===== src/rtl/arc_pkg.sv =====
// Shared control-pipeline types and encodings.
// Stage bundles split the decoded controls by the stage that consumes them.
package arc_pkg;

    localparam logic [1:0] ALUOP_MEM   = 2'b00;
    localparam logic [1:0] ALUOP_RTYPE = 2'b10;
    localparam logic [1:0] ALUOP_IMM   = 2'b11;

    localparam logic [3:0] OTHER_ANDI = 4'b0001;
    localparam logic [3:0] OTHER_ORI  = 4'b0010;
    localparam logic [3:0] OTHER_XORI = 4'b0011;
    localparam logic [3:0] OTHER_BEQ  = 4'b0100;
    localparam logic [3:0] OTHER_BNE  = 4'b0101;

    typedef struct packed {
        logic [1:0] aluop;
        logic [3:0] other;
        logic       alusrc;
        logic       branch;
    } ex_ctrl_t;

    typedef struct packed {
        logic memread;
        logic memwrite;
    } mem_ctrl_t;

    typedef struct packed {
        logic regwrite;
        logic memtoreg;
    } wb_ctrl_t;

    typedef struct packed {
        logic       valid;
        ex_ctrl_t   ex;
        mem_ctrl_t  mem;
        wb_ctrl_t   wb;
        logic [4:0] dst;
    } id_ex_t;

    typedef struct packed {
        logic       valid;
        mem_ctrl_t  mem;
        wb_ctrl_t   wb;
        logic [4:0] dst;
    } ex_mem_t;

    typedef struct packed {
        logic       valid;
        wb_ctrl_t   wb;
        logic [4:0] dst;
    } mem_wb_t;

endpackage


===== src/rtl/ctrl_hazard.sv =====
// Branch resolution and load-use detection for the instruction in EX.
// A taken branch squashes ID, so it suppresses any stall request.
module ctrl_hazard
    import arc_pkg::*;
(
    input  logic       i_ex_valid,
    input  logic       i_ex_branch,
    input  logic [3:0] i_ex_other,
    input  logic       i_ex_memread,
    input  logic [4:0] i_ex_dst,
    input  logic       i_zero,
    input  logic       i_id_valid,
    input  logic [4:0] i_id_rs,
    input  logic [4:0] i_id_rt,
    output logic       o_pcsrc,
    output logic       o_stall
);

    logic br_cond;
    logic use_hit;

    always_comb begin
        br_cond = 1'b0;
        unique case (i_ex_other)
            OTHER_BEQ: br_cond = i_zero;
            OTHER_BNE: br_cond = ~i_zero;
            default:   br_cond = 1'b0;
        endcase
    end

    assign o_pcsrc = i_ex_valid & i_ex_branch & br_cond;

    assign use_hit = (i_ex_dst == i_id_rs) | (i_ex_dst == i_id_rt);

    assign o_stall = i_ex_valid & i_ex_memread & (i_ex_dst != 5'd0)
                   & i_id_valid & use_hit & ~o_pcsrc;

endmodule


===== src/rtl/ctrl_pipe.sv =====
// Control-signal pipeline: ID/EX, EX/MEM, MEM/WB registers
// with hold, branch squash and load-use bubble insertion.
module ctrl_pipe
    import arc_pkg::*;
(
    input  logic       i_clk,
    input  logic       i_rst_n,
    input  logic       i_cp_hold,
    input  logic       i_cp_valid,
    input  logic       i_cp_regdst,
    input  logic       i_cp_branch,
    input  logic       i_cp_memread,
    input  logic       i_cp_memtoreg,
    input  logic       i_cp_memwrite,
    input  logic       i_cp_alusrc,
    input  logic       i_cp_regwrite,
    input  logic [1:0] i_cp_aluop,
    input  logic [3:0] i_cp_other,
    input  logic [4:0] i_cp_rs,
    input  logic [4:0] i_cp_rt,
    input  logic [4:0] i_cp_rd,
    input  logic       i_cp_zero,
    output logic [1:0] o_cp_ex_aluop,
    output logic [3:0] o_cp_ex_other,
    output logic       o_cp_ex_alusrc,
    output logic       o_cp_mem_memread,
    output logic       o_cp_mem_memwrite,
    output logic       o_cp_wb_regwrite,
    output logic       o_cp_wb_memtoreg,
    output logic [4:0] o_cp_wb_dst,
    output logic       o_cp_pcsrc,
    output logic       o_cp_stall
);

    id_ex_t  id_ex_q,  id_ex_d;
    ex_mem_t ex_mem_q, ex_mem_d;
    mem_wb_t mem_wb_q, mem_wb_d;
    id_ex_t  id_cap;

    ctrl_hazard u_hazard (
        .i_ex_valid   (id_ex_q.valid),
        .i_ex_branch  (id_ex_q.ex.branch),
        .i_ex_other   (id_ex_q.ex.other),
        .i_ex_memread (id_ex_q.mem.memread),
        .i_ex_dst     (id_ex_q.dst),
        .i_zero       (i_cp_zero),
        .i_id_valid   (i_cp_valid),
        .i_id_rs      (i_cp_rs),
        .i_id_rt      (i_cp_rt),
        .o_pcsrc      (o_cp_pcsrc),
        .o_stall      (o_cp_stall)
    );

    always_comb begin
        id_cap              = '0;
        id_cap.valid        = 1'b1;
        id_cap.ex.aluop     = i_cp_aluop;
        id_cap.ex.other     = i_cp_other;
        id_cap.ex.alusrc    = i_cp_alusrc;
        id_cap.ex.branch    = i_cp_branch;
        id_cap.mem.memread  = i_cp_memread;
        id_cap.mem.memwrite = i_cp_memwrite;
        id_cap.wb.regwrite  = i_cp_regwrite;
        id_cap.wb.memtoreg  = i_cp_memtoreg;
        id_cap.dst          = i_cp_regdst ? i_cp_rd : i_cp_rt;
    end

    // Hold keeps every stage; otherwise downstream always advances.
    always_comb begin
        id_ex_d  = id_ex_q;
        ex_mem_d = ex_mem_q;
        mem_wb_d = mem_wb_q;
        if (!i_cp_hold) begin
            mem_wb_d.valid = ex_mem_q.valid;
            mem_wb_d.wb    = ex_mem_q.wb;
            mem_wb_d.dst   = ex_mem_q.dst;
            ex_mem_d.valid = id_ex_q.valid;
            ex_mem_d.mem   = id_ex_q.mem;
            ex_mem_d.wb    = id_ex_q.wb;
            ex_mem_d.dst   = id_ex_q.dst;
            if (o_cp_pcsrc || o_cp_stall || !i_cp_valid) begin
                id_ex_d = '0;
            end else begin
                id_ex_d = id_cap;
            end
        end
    end

    always_ff @(posedge i_clk) begin
        if (!i_rst_n) begin
            id_ex_q  <= '0;
            ex_mem_q <= '0;
            mem_wb_q <= '0;
        end else begin
            id_ex_q  <= id_ex_d;
            ex_mem_q <= ex_mem_d;
            mem_wb_q <= mem_wb_d;
        end
    end

    assign o_cp_ex_aluop     = id_ex_q.ex.aluop & {2{id_ex_q.valid}};
    assign o_cp_ex_other     = id_ex_q.ex.other & {4{id_ex_q.valid}};
    assign o_cp_ex_alusrc    = id_ex_q.ex.alusrc & id_ex_q.valid;
    assign o_cp_mem_memread  = ex_mem_q.mem.memread & ex_mem_q.valid;
    assign o_cp_mem_memwrite = ex_mem_q.mem.memwrite & ex_mem_q.valid;
    assign o_cp_wb_regwrite  = mem_wb_q.wb.regwrite & mem_wb_q.valid;
    assign o_cp_wb_memtoreg  = mem_wb_q.wb.memtoreg & mem_wb_q.valid;
    assign o_cp_wb_dst       = mem_wb_q.dst & {5{mem_wb_q.valid}};

endmodule


===== config.mk =====
export PLATFORM = ihp-sg13g2
export DESIGN_NAME = ctrl_pipe
export DESIGN_NICKNAME = d
export VERILOG_FILES = /design/src/rtl/arc_pkg.sv /design/src/rtl/ctrl_hazard.sv /design/src/rtl/ctrl_pipe.sv
export SDC_FILE = /design/constraint.sdc
export NUM_CORES = 1
export LEC_CHECK = 0
export BUFFER_PORTS_ARGS = -buffer_cell sg13g2_buf_1
export CAP_MARGIN = 20
export CORE_UTILIZATION = 57
export DETAILED_ROUTE_END_ITERATION = 10
export GPL_ROUTABILITY_DRIVEN = 0
export PLACE_DENSITY = 0.9
export SYNTH_ARGS = -nofsm -noshare
export SYNTH_HDL_FRONTEND = slang
export SYNTH_SLANG_ARGS = --single-unit

===== constraint.sdc =====
create_clock -name i_clk -period 2 [get_ports i_clk]
set_clock_uncertainty 0.15 [all_clocks]
set_input_delay 0.2 -clock i_clk [delete_from_list [all_inputs] [get_ports i_clk]]
set_output_delay 0.2 -clock i_clk [all_outputs]
set_load 0.05 [all_outputs]

==> impl_results.rst, run 1 <==
.. list-table::
   :header-rows: 1

   * - Metric
     - Value
   * - Share of post-route cells with drive strength above 1
     - between 3 and 4%
   * - Cell type with the largest total area after synthesis
     - sg13g2_dfrbpq_1
   * - Final Util
     - around 77%
   * - Yosys top cell area share
     - a little over half
   * - Highest clock rate
     - approximately 680 MHz
   * - Synth Flop Type
     - sg13g2_dfrbpq_1
   * - Max Transition Viols Final
     - 0
   * - Most used standard cells in the synthesized netlist
     - sg13g2_dfrbpq_1 (36), sg13g2_and2_1 (34), sg13g2_nand2_1 (21)
   * - Diodes inserted
     - 0
   * - Critical path, cell by cell
     - xor2_1 -> nor3_1 -> a22oi_1 -> o21ai_1 -> buf_1 -> o21ai_1
   * - Cell mode on critical path
     - sg13g2_o21ai_1
   * - Data arrival time of the critical path
     - roughly 1.4 ns
   * - Fin. Hold Viols
     - 0
   * - Least-Margin Pin Slew
     - 0.297 ns
   * - Vias per inst
     - 4.75
   * - Max cap viols
     - 0
   * - Leak Pwr
     - just over 100 nW
   * - DPL Wire Length
     - ~4400 um
   * - Critical Path Slowest Stage Cell
     - sg13g2_o21ai_1
   * - Initial antenna violation count
     - 0
   * - Largest voltage drop on the vdd net
     - 0.00296 V
   * - Post-synth design cell area
     - between 0.003 and 0.004 mm2
   * - Synth Instances
     - between 150 and 200
   * - Count of TritonRoute iterations in the first routing pass
     - 4
   * - Routed WL
     - 5720 um
   * - Synthesis-to-layout area growth
     - 25.7%
   * - Routed wire length per instance
     - ~20 um
   * - Final Net Count
     - around 320
   * - Total of buffers placed on input and output ports
     - 50
   * - Most used standard cell by instance count after synthesis
     - sg13g2_dfrbpq_1
   * - Distinct cell type count after synthesis
     - 23
   * - Routed via count
     - around 1,400
   * - Req. time, crit path
     - 1.94 ns
   * - Buffer cell driving the clock tree root
     - sg13g2_buf_4
   * - TritonCTS buffer count
     - 9
   * - Unrepaired setup endpoints after global routing
     - no
   * - Core area
     - 0.00541 mm2
   * - Chip height
     - 111 um
   * - Worst-path fanout max
     - 8
   * - Number of nets with antenna violations after routing
     - 0
   * - Critical path startpoint category
     - register
   * - Ys Warns
     - 1
   * - Fin crit share
     - roughly three quarters
   * - Ranking of synthesized cells by area
     - sg13g2_dfrbpq_1 (53%), sg13g2_and2_1 (9.3%), sg13g2_mux2_1 (9.3%)
   * - First DRT Iteration DRCs
     - 72
   * - Global-route wire length before repair
     - roughly 9300 um
   * - Final critical-path required period
     - roughly 1.5 ns
   * - Share of the yosys chip area belonging to registers
     - 53.4%
   * - Crit path setup slack, layout
     - about 0.52 ns
   * - Clock latency reported for the late side of the worst-skew pair
     - about 0.22 ns
   * - Seq cells post-synth
     - 36
   * - Total of endpoints with negative setup slack in the final report
     - 0
   * - Total Power Consumption
     - roughly 0.0014 W
   * - Worst Path Buf+Inv
     - 1
   * - Path type of the worst min-delay path
     - input pin to register
   * - Clock-pin slew reported for the worst setup and hold paths after clock tree synthesis
     - 0.04 ns
   * - Layout fillers
     - 234
   * - PD cells
     - roughly 350 mW/mm2
   * - Summed negative setup slack over all endpoints
     - 0 ns
   * - # DRC
     - 0
   * - Largest stage delay on the critical path
     - approximately 0.28 ns
   * - Cell family with the largest share of critical-path delay
     - compound AO/OA/AOI/OAI gates
   * - Die area
     - approximately 0.012 mm2
   * - Post-Synthesis Mean Instance Area
     - ~18 um2
   * - Relative slew slack
     - just under 90%
   * - H-tree depth reported by CTS
     - 3
   * - Pins over their fanout limit
     - 0
   * - Via count of the first global-routing pass
     - roughly 1,500
   * - Placement row count
     - 19
   * - Well tap count
     - 0
   * - IO Count
     - 51
   * - Largest net degree at the start of global routing
     - 9
   * - Global-route total usage across every layer
     - slightly below 7%
   * - Critical path endpoint category
     - register
   * - Global route total overflow
     - 0
   * - Critical path start-end classification
     - register to register
   * - Die width
     - ~110 um
   * - Final Hold Slack
     - ~0.0095 ns
   * - Worst setup slack after placement
     - ~0.53 ns
   * - Status
     - finished clean
   * - Clock sinks
     - 36
   * - Clock tree from TritonCTS
     - built
   * - Starting Density
     - between 60 and 70%
   * - Deepest clock path buffer count
     - 2
-- cell usage in the layout, fill, tap and decap left out --
cell,n
sg13g2_mux2_1,17
sg13g2_nor3_1,2
sg13g2_a21oi_1,6
sg13g2_xnor2_1,1
sg13g2_and2_1,34
sg13g2_nand2_1,21
sg13g2_o21ai_1,19
sg13g2_inv_1,18
sg13g2_dlygate4sd3_1,7
sg13g2_nor2b_1,5
sg13g2_tiehi,36
sg13g2_nor4_1,1
sg13g2_nor2_1,4
sg13g2_nor4_2,1
sg13g2_xor2_1,10
sg13g2_dfrbpq_1,36
sg13g2_buf_4,9
sg13g2_nand2_2,1
sg13g2_nand3b_1,2
sg13g2_a22oi_1,1
sg13g2_nand2b_1,1
sg13g2_buf_1,61
-- metal layers --
| layer | GRT usage [%] | up-vias | routed length, um |
|---|---|---|---|
| Metal5 | 0 | - | 0 |
| Metal4 | 0 | 0 | 119 |
| Metal3 | 10.3 | 31 | 2410 |
| Metal2 | 17.7 | 560 | 3190 |
| Metal1 | - | 801 | - |
-- metrics by stage --
| stage | std cells | area [um2] |
|---|---|---|
| floorplan | 222 | 3550 |
| global placement | 273 | 3880 |
| detailed placement | 273 | 3880 |
| CTS | 290 | 4100 |
| global route | 293 | 4150 |
| finish | 293 | 4150 |
-- registers in the layout, indices dropped and copies added (netlist names) --
signal / flops
mem_wb_q: 8
ex_mem_q: 10
id_ex_q: 18
-- tightest hold or removal path: stages --
cell and delay [ns]:
sg13g2_buf_1 0.05, sg13g2_inv_1 0.03, sg13g2_o21ai_1 0.06
-- cell families (layout without fill, tap and decap cells) --
kind of cell    after synthesis  after routing  synth area share (%)
flops                        36             36                  53.4
simple gates                 72             72                  19.1
mux                          17             17                  9.35
xor+xnor                     11             11                  4.84
compound gates               26             26                  7.20
other cells                   1             36                 0.220
buf+inv                      24             95                  5.83
-- what timing repair did --
action / in CTS / in global routing
setup buffers: 0 / 0
gates resized for setup: 0 / 0
endpoints found under the hold margin: 4 / 3
hold buffers: 4 / 3
-- power by group --
| group | switching, W | internal [W] | total [W] |
|---|---|---|---|
| Sequential | 0.0000108 | 0.000997 | 0.00101 |
| Combinational | 0.0000491 | 0.0000488 | 0.0000979 |
| Clock | 0.000163 | 0.000171 | 0.000333 |
| Total | 0.000223 | 0.00122 | 0.00144 |
-- area by class of cell --
cell class	instances	area, um2	share of cell area (%)
multi-input cells	126	1340	32.2
flip-flops and latches	36	1760	42.5
inverters	14	76.2	1.84
clock buffers	9	131	3.15
tie cells	36	261	6.30
repair buffers	68	557	13.4
clock inverters	4	21.8	0.525
-- worst paths after layout --
path / slack [ns] / depth (start not counted) / endpoint / start
min reg2reg: 0.14 / 2 / id_ex_q[9]$_SDFFE_PN0N_ / id_ex_q[9]$_SDFFE_PN0N_
max reg2reg: 0.52 / 6 / id_ex_q[14]$_SDFFE_PN0N_ / id_ex_q[1]$_SDFFE_PN0N_
min: 0.009 / 3 / id_ex_q[13]$_SDFFE_PN0N_ / i_cp_other[2]
max: 0.52 / 6 / id_ex_q[14]$_SDFFE_PN0N_ / id_ex_q[1]$_SDFFE_PN0N_
No activity file was read; power rests on OpenSTA's default activity.
==> run 2: changes to the inputs <==
Settings changed: ABC_AREA from default to 1, CORE_UTILIZATION 57 to 48, PLACE_DENSITY 0.9 to 0.81.
Clock period 2 ns to 1.2 ns, I/O delays scaled along.
==> run 2 against run 1 <==
Synthesized cell count increased by 20%. Critical endpoint is now id_ex_q[5]$_SDFFE_PN0N_. Core utilization decreased by 5.0 points. The run now ends with setup timing unresolved. Sequential cell count is the same. Largest power group unchanged.
==> impl_results.rst, run 2 <==
.. list-table::
   :header-rows: 1

   * - Metric
     - Value
   * - Count of non-filler cells in the finished layout
     - 359 (+23%)
   * - Yosys top cell area share
     - 51.6% (-1.8 points)
   * - Starting Density
     - 51.2% (-9.7 points)
   * - Failing checks
     - setup timing
   * - Req. time, crit path
     - 1.15 ns (-0.79 ns)
   * - Relative slew slack
     - 90.1% (+2.0 points)
   * - Share of the yosys chip area belonging to registers
     - 51.6% (-1.8 points)
   * - Synth Flop Type
     - sg13g2_dfrbpq_1
   * - Total Power Consumption
     - 0.00250 W (+74%)
   * - Die area
     - 0.0142 mm2 (+15%)
   * - Synth Instances
     - 225 (+20%)
   * - Cell internal power dissipation
     - 0.00208 W (+71%)
   * - Routed WL
     - 6920 um (+21%)
   * - Summed negative setup slack over all endpoints
     - -2.12 ns (-2.12 ns)
   * - Synthesis-to-layout area growth
     - 39.7%
   * - Path type of the worst min-delay path
     - input pin to register
   * - Die width
     - 119 um (+7.4%)
   * - Most used standard cell by instance count after synthesis
     - sg13g2_nand2_1
   * - Routed wire length per instance
     - 19.3 um (-1.2%)
   * - Critical path startpoint category
     - register
   * - Flip-flop count of the largest register after layout
     - 18 (unchanged)
   * - Post-Synthesis Mean Instance Area
     - 15.2 um2 (-14%)
   * - Worst-path fanout max
     - 7 (-1)
   * - Via count of the first global-routing pass
     - 1,759 (+18%)
   * - Buffer cell driving the clock tree root
     - sg13g2_buf_4
   * - Clock tree from TritonCTS
     - built
   * - Placed insts
     - 318 (+16%)
   * - Critical path start-end classification
     - register to register
   * - Fin crit share
     - 112% (+39 points)
   * - Global route total overflow
     - 0 (unchanged)
   * - # DRC
     - 0 (unchanged)
   * - Crit path setup slack, layout
     - -0.149 ns (-0.671 ns)
   * - Post-route standard cell area excluding fillers
     - 0.00477 mm2 (+15%)
   * - Vias per inst
     - 5.01 (+5.4%)
   * - Placed inst area
     - 0.00413 mm2 (+6.5%)
   * - H-tree depth reported by CTS
     - 3 (unchanged)
   * - DPL Wire Length
     - 4880 um (+9.6%)
   * - Initial antenna violation count
     - 0 (unchanged)
   * - Max cap viols
     - 0 (unchanged)
   * - Count of TritonRoute iterations in the first routing pass
     - 5 (+1)
   * - TritonCTS buffer count
     - 9 (unchanged)
   * - Pins over their fanout limit
     - 0 (unchanged)
   * - Combinational share of power
     - 9.1% (+2.3 points)
   * - Cell type with the largest total area after synthesis
     - sg13g2_dfrbpq_1
   * - Critical path endpoint category
     - register
   * - Status
     - finished with violations
   * - Largest registers in the final layout
     - id_ex_q x18, ex_mem_q x10, mem_wb_q x8
   * - Placement row count
     - 21 (+2)
   * - Clk pwr share
     - 22.2% (-1.0 points)
   * - Diodes inserted
     - 0 (unchanged)
   * - Chip height
     - 119 um (+7.4%)
   * - Data arrival time of the critical path
     - 1.29 ns (-0.13 ns)
   * - Ys Warns
     - 1 (unchanged)
   * - Leak Pwr
     - 149 nW (+47%)
   * - Total of buffers placed on input and output ports
     - 50 (unchanged)
   * - Most common cell after layout, fill and taps aside
     - sg13g2_buf_1
   * - Share of post-route cells with drive strength above 1
     - 14.2% (+10 points)
   * - Highest clock rate
     - 741 MHz (+9.5%)
   * - Post-synth design cell area
     - 0.00342 mm2 (+3.5%)
   * - Largest net degree at the start of global routing
     - 9 (unchanged)
   * - Seq cells post-synth
     - 36 (unchanged)
   * - Global-route total usage across every layer
     - 6.85% (+0.070 points)
   * - Fin. Hold Viols
     - 0 (unchanged)
   * - Core area
     - 0.00667 mm2 (+23%)
   * - Flop pwr share
     - 68.7% (-1.3 points)
   * - Most used standard cells in the synthesized netlist
     - sg13g2_nand2_1 (42), sg13g2_a21oi_1 (37), sg13g2_dfrbpq_1 (36)
   * - First DRT Iteration DRCs
     - 108 (+50%)
   * - Final Hold Slack
     - 0.0306 ns (+0.0211 ns)
   * - Most used cells in the layout excluding fill and tap cells
     - sg13g2_buf_1 (67), sg13g2_nand2_1 (40), sg13g2_inv_1 (36), sg13g2_tiehi (36), sg13g2_a21oi_1 (33)
   * - Net switching component of the power
     - 0.000422 W (+90%)
   * - Well tap count
     - 0 (unchanged)
   * - Clock latency reported for the late side of the worst-skew pair
     - 0.22 ns (about the same)
   * - Global-route wire length before repair
     - 10,800 um (+16%)
   * - IO Count
     - 51 (unchanged)
   * - Biggest register
     - id_ex_q
   * - Least-Margin Pin Slew
     - 0.248 ns (-0.0489 ns)
   * - Final critical-path required period
     - 1.35 ns (-0.129 ns)
   * - Total of endpoints with negative setup slack in the final report
     - 20 (+20)
   * - Clock sinks
     - 36 (unchanged)
   * - Max Transition Viols Final
     - 0 (unchanged)
   * - Deepest clock path buffer count
     - 2 (unchanged)
   * - Number of nets with antenna violations after routing
     - 0 (unchanged)
   * - Routed via count
     - 1,798 (+29%)
   * - Final Net Count
     - 390 (+20%)
   * - Switching share of total power
     - 16.9% (+1.4 points)
   * - Unrepaired setup endpoints after global routing
     - yes
   * - Ranking of synthesized cells by area
     - sg13g2_dfrbpq_1 (52%), sg13g2_a21oi_1 (9.8%), sg13g2_nand2_1 (8.9%)
   * - Clock-pin slew reported for the worst setup and hold paths after clock tree synthesis
     - 0.04 ns (about the same)
   * - Distinct cell type count after synthesis
     - 18 (-22%)
   * - PD cells
     - 524 mW/mm2 (+51%)
   * - Largest voltage drop on the vdd net
     - 0.00741 V (+150%)
run 2: changes by cell type after synthesis, sizes merged, moves of 7 or more:
| cell | change |
|---|---|
| mux2 | -12 |
| nand3 | +18 |
| xor2 | -7 |
| nand2 | +23 |
| a21oi | +31 |
| inv | +20 |
| and2 | -34 |
run 2: final timing paths:
path                                               start                        to  slack, ns  cells past startpoint
worst max-delay path             id_ex_q[0]$_SDFFE_PN0N_   id_ex_q[5]$_SDFFE_PN0N_      -0.15                     10
worst min-delay path                          i_cp_rd[4]   id_ex_q[4]$_SDFFE_PN0N_       0.03                      4
worst max register to register   id_ex_q[0]$_SDFFE_PN0N_   id_ex_q[5]$_SDFFE_PN0N_      -0.15                     10
worst min register to register  ex_mem_q[7]$_SDFFE_PN0N_  ex_mem_q[7]$_SDFFE_PN0N_       0.14                      2
run 2: logic make-up after synthesis:
group | after synthesis | synth area share, %
mux | 5 | 2.66
flops | 36 | 51.6
simple gates | 73 | 17.4
compound gates | 55 | 14.6
buf+inv | 45 | 9.24
xor+xnor | 10 | 4.25
other cells | 1 | 0.212
run 2: metrics by stage:
step / setup WS, ns / utilization (%)
6_report: -0.149 / 71.6
3_5_place_dp: -0.0178 / 62.0
5_1_grt: -0.229 / 71.6
4_1_cts: -0.118 / 69.2
3_3_place_gp: 0.00177 / 62.0
2_1_floorplan: -0.263 / -
run 2: power groups by stage:
stage	Clock, W	Sequential, W	Combinational [W]
after global routing	0.000633	0.00172	0.000257
after global placement	0	0.00173	0.000182
after floorplan	0	0.00172	0.000130
after CTS	0.000573	0.00171	0.000217
final	0.000556	0.00172	0.000228
after detailed placement	0	0.00173	0.000186
run 2: critical path: stages (launching register included):
cell,delay [ns]
sg13g2_dfrbpq_2,0.21
sg13g2_buf_1,0.08
sg13g2_nor3_2,0.09
sg13g2_a21oi_2,0.08
sg13g2_nor2b_2,0.10
sg13g2_nand2_2,0.05
sg13g2_buf_1,0.08
sg13g2_buf_2,0.10
sg13g2_buf_8,0.08
sg13g2_nand3_1,0.11
sg13g2_a21oi_1,0.09
run 2: final cells by class:
cell class              count  area (um2)
fillers                   310        1890
multi-input cells         143        1370
clock buffers               9         131
repair buffers             97        1000
clock inverters             4        21.8
inverters                  34         203
flip-flops and latches     36        1780
tie cells                  36         261
run 2: metal layers:
metal	track usage [%]	wire length [um]	vias to the layer above
Metal5	0	3	-
Metal4	0	142	2
Metal3	9.94	2850	41
Metal2	18.5	3930	775
Metal1	-	-	980
run 2: repair_timing:
| action | 4_1_cts | 5_1_grt |
|---|---|---|
| pin swaps | 6 | 11 |
| setup buffers | 10 | 5 |
| hold buffers | 13 | 0 |
| endpoints found under the hold margin | 15 | 0 |
| setup endpoints to repair | 20 | 26 |
| resized for setup | 8 | 24 |
==> run 3: changes to the inputs <==
Settings changed: CORE_UTILIZATION 48 to 33, PLACE_DENSITY 0.81 to 0.6.
==> run 3 against run 2 <==
Worst setup slack gained 0.039 ns. Global-route usage shrank 1.6 points. Sequential power is essentially flat. Register-to-register slack gained 0.05 ns. Via count shrank 5.7%. Total power grew 0.56%. Worst hold slack gained 0.0032 ns. The run still ends with setup timing unresolved. Wire length shrank 1.7%. Sequential share of layout area shrank 0.43 points. Maximum frequency grew 3.0%. Critical path type is now register to primary output. First-iteration DRC count shrank 60%. Critical endpoint is now o_cp_stall.
==> impl_results.rst, run 3 (same netlist as run 2, synthesis figures left out) <==
.. list-table::
   :header-rows: 1

   * - Metric
     - Value
   * - Status
     - finished with violations
   * - Failing checks
     - setup timing
   * - Length in cells of the worst reg-to-reg path
     - 10 (unchanged)
   * - Worst-path fanout max
     - 4 (-3)
   * - Clk pwr share
     - 22.4% (+0.2 points)
   * - Global route total overflow
     - 0 (unchanged)
   * - Synthesis-to-layout area growth
     - 41.1%
   * - Deepest clock path buffer count
     - 2 (unchanged)
   * - Initial antenna violation count
     - 0 (unchanged)
   * - Placed inst area
     - 0.00415 mm2 (+0.35%)
   * - Clock-pin slew reported for the worst setup and hold paths after clock tree synthesis
     - 0.04 ns (about the same)
   * - IO Count
     - 51 (unchanged)
   * - Total Power Consumption
     - 0.00251 W (+0.56%)
   * - Diodes inserted
     - 0 (unchanged)
   * - Fin crit share
     - 109% (-3.3 points)
   * - Critical path endpoint category
     - primary output
   * - Most used cells in the layout excluding fill and tap cells
     - sg13g2_buf_1 (67), sg13g2_nand2_1 (38), sg13g2_a21oi_1 (37), sg13g2_inv_1 (36), sg13g2_tiehi (36)
   * - Share of post-route cells with drive strength above 1
     - 14.4% (+0.16 points)
   * - Global-route total usage across every layer
     - 5.24% (-1.6 points)
   * - Critical register-to-register path endpoint
     - id_ex_q[5]$_SDFFE_PN0N_
   * - Critical path startpoint category
     - register
   * - Critical Path Start
     - id_ex_q[3]$_SDFFE_PN0N_
   * - Cell internal power dissipation
     - 0.00209 W (+0.32%)
   * - Most common cell after layout, fill and taps aside
     - sg13g2_buf_1
   * - Metal2 Wirelength
     - 3760 um (-4.3%)
   * - Net switching component of the power
     - 0.000430 W (+1.7%)
   * - Number of nets with antenna violations after routing
     - 0 (unchanged)
   * - Relative slew slack
     - 90.7% (+0.62 points)
   * - Routed wire length per instance
     - 18.8 um (-2.6%)
   * - First DRT Iteration DRCs
     - 43 (-60%)
   * - Pins over their fanout limit
     - 0 (unchanged)
   * - Largest registers in the final layout
     - id_ex_q x18, ex_mem_q x10, mem_wb_q x8
   * - Die width
     - 137 um (+15%)
   * - Well tap count
     - 0 (unchanged)
   * - Chip height
     - 137 um (+15%)
   * - Max Transition Viols Final
     - 0 (unchanged)
   * - R2R Setup Slk
     - -0.10 ns (+0.05 ns)
   * - Clock tree from TritonCTS
     - built
   * - Buffer cell driving the clock tree root
     - sg13g2_buf_4
   * - Total of buffers placed on input and output ports
     - 50 (unchanged)
   * - Routed via count
     - 1,695 (-5.7%)
   * - Biggest register
     - id_ex_q
   * - Post-route standard cell area excluding fillers
     - 0.00482 mm2 (+0.95%)
   * - Metal3 Routed Length
     - 2980 um (+4.7%)
   * - Final Net Count
     - 393 (+0.77%)
   * - Leak Pwr
     - 344 nW (+130%)
   * - R2R Path Start
     - id_ex_q[3]$_SDFFE_PN0N_
   * - Largest voltage drop on the vdd net
     - 0.00483 V (-35%)
   * - Placement row count
     - 26 (+24%)
   * - Final Util
     - 48.4% (-23 points)
   * - Via count of the first global-routing pass
     - 1,817 (+3.3%)
   * - Clock sinks
     - 36 (unchanged)
   * - Combinational share of power
     - 9.5% (+0.4 points)
   * - Data arrival time of the critical path
     - 1.04 ns (-0.25 ns)
   * - DPL Wire Length
     - 5260 um (+7.9%)
   * - Critical path start-end classification
     - register to primary output
   * - Flip-flop count of the largest register after layout
     - 18 (unchanged)
   * - Fin. Hold Viols
     - 0 (unchanged)
   * - Clock latency reported for the late side of the worst-skew pair
     - 0.22 ns (about the same)
   * - Sum of Metal4 wire segment lengths after detailed routing
     - 60 um (-58%)
   * - Final critical-path required period
     - 1.31 ns (-0.0392 ns)
   * - Die area
     - 0.0187 mm2 (+31%)
   * - Starting Density
     - 34.3% (-17 points)
   * - Crit path setup slack, layout
     - -0.110 ns (+0.0392 ns)
   * - Least-Margin Pin Slew
     - 0.232 ns (-0.0157 ns)
   * - Switching share of total power
     - 17.1% (+0.19 points)
   * - Req. time, crit path
     - 0.93 ns (-0.22 ns)
   * - Flop pwr share
     - 68.1% (-0.6 points)
   * - Highest clock rate
     - 763 MHz (+3.0%)
   * - Total of endpoints with negative setup slack in the final report
     - 19 (-5.0%)
   * - Path type of the worst min-delay path
     - input pin to register
   * - TritonCTS buffer count
     - 9 (unchanged)
   * - Count of TritonRoute iterations in the first routing pass
     - 4 (-1)
   * - Core area
     - 0.00995 mm2 (+49%)
   * - Global-route wire length before repair
     - 10,700 um (-1.7%)
   * - Routed WL
     - 6800 um (-1.7%)
   * - Critical path endpoint
     - o_cp_stall
   * - Unrepaired setup endpoints after global routing
     - yes
   * - Largest net degree at the start of global routing
     - 9 (unchanged)
   * - Worst setup slack after placement
     - -0.0171 ns (+0.000688 ns)
   * - Max cap viols
     - 0 (unchanged)
   * - H-tree depth reported by CTS
     - 3 (unchanged)
   * - # DRC
     - 0 (unchanged)
   * - PD cells
     - 522 mW/mm2 (-0.39%)
   * - Vias per inst
     - 4.68 (-6.5%)
==> run 3: changes by cell type in the layout (fill, tap and decap cells not counted) <==
cell             delta
sg13g2_a21oi_1      +4
sg13g2_a21oi_2      -4
sg13g2_buf_2        +1
sg13g2_buf_8        +2
sg13g2_dfrbpq_1     +2
sg13g2_dfrbpq_2     -2
sg13g2_nand2_1      -2
sg13g2_nand2_2      +2
sg13g2_nor2_1       -2
sg13g2_nor2_2       +2
==> run 3: through the flow <==
step	hold WS (ns)	TNS, ns	cells
final	0.0338	-1.11	362
after floorplan	0.0839	-4.43	260
after detailed placement	0.136	-0.150	321
after CTS	0.0188	-1.08	357
after global routing	0.0215	-2.61	362
after global placement	0.130	-0.0583	321
==> run 3: routing by layer <==
| metal | vias up | track usage [%] | share of wire [%] |
|---|---|---|---|
| Metal2 | 699 | 12.8 | 55 |
| Metal3 | 8 | 8.59 | 44 |
| Metal5 | - | 0 | 0 |
| Metal1 | 988 | - | - |
| Metal4 | 0 | 0 | 0.88 |
==> run 3: worst min-delay path by stage <==
stage                              from                  endpoint  cells after the start
2_1_floorplan               i_cp_alusrc  id_ex_q[10]$_SDFFE_PN0N_                      2
6_report                     i_cp_rd[2]   id_ex_q[2]$_SDFFE_PN0N_                      4
5_1_grt                      i_cp_rd[1]   id_ex_q[1]$_SDFFE_PN0N_                      4
3_5_place_dp   mem_wb_q[2]$_SDFFE_PN0N_  mem_wb_q[2]$_SDFFE_PN0N_                      2
4_1_cts                      i_cp_rd[2]   id_ex_q[2]$_SDFFE_PN0N_                      4
3_3_place_gp   mem_wb_q[1]$_SDFFE_PN0N_  mem_wb_q[1]$_SDFFE_PN0N_                      2
==> run 3: power by group through the flow <==
stage	sequential, W	combinational, W	clock, W
after detailed placement	0.00173	0.000195	0
final	0.00171	0.000238	0.000563
after global routing	0.00172	0.000266	0.000640
after CTS	0.00171	0.000229	0.000594
after global placement	0.00173	0.000192	0
after floorplan	0.00172	0.000130	0
==> run 3: final cells by class <==
cell class	instances	area, um2
Clock buffer	9	131
Clock inverter	4	21.8
Fill cell	608	5130
Inverter	34	203
Multi-Input combinational cell	143	1370
Sequential cell	36	1780
Tie cell	36	261
Timing Repair Buffer	100	1060
==> run 3: repair_timing <==
item | in CTS | in global routing
hold buffers | 13 | 0
endpoints found under the hold margin | 14 | 0
gates resized for setup | 25 | 13
pin swaps | 3 | 9
setup buffers | 10 | 5
setup endpoints to repair | 18 | 26
==> run 3: worst max-delay path, stage by stage (launching register included) <==
cell             delay, ns
sg13g2_dfrbpq_2       0.20
sg13g2_buf_1          0.09
sg13g2_xor2_1         0.12
sg13g2_nor2_2         0.07
sg13g2_nand2_2        0.05
sg13g2_nand2_2        0.05
sg13g2_nand2_2        0.06
sg13g2_buf_8          0.09
sg13g2_inv_8          0.02
sg13g2_buf_16         0.07
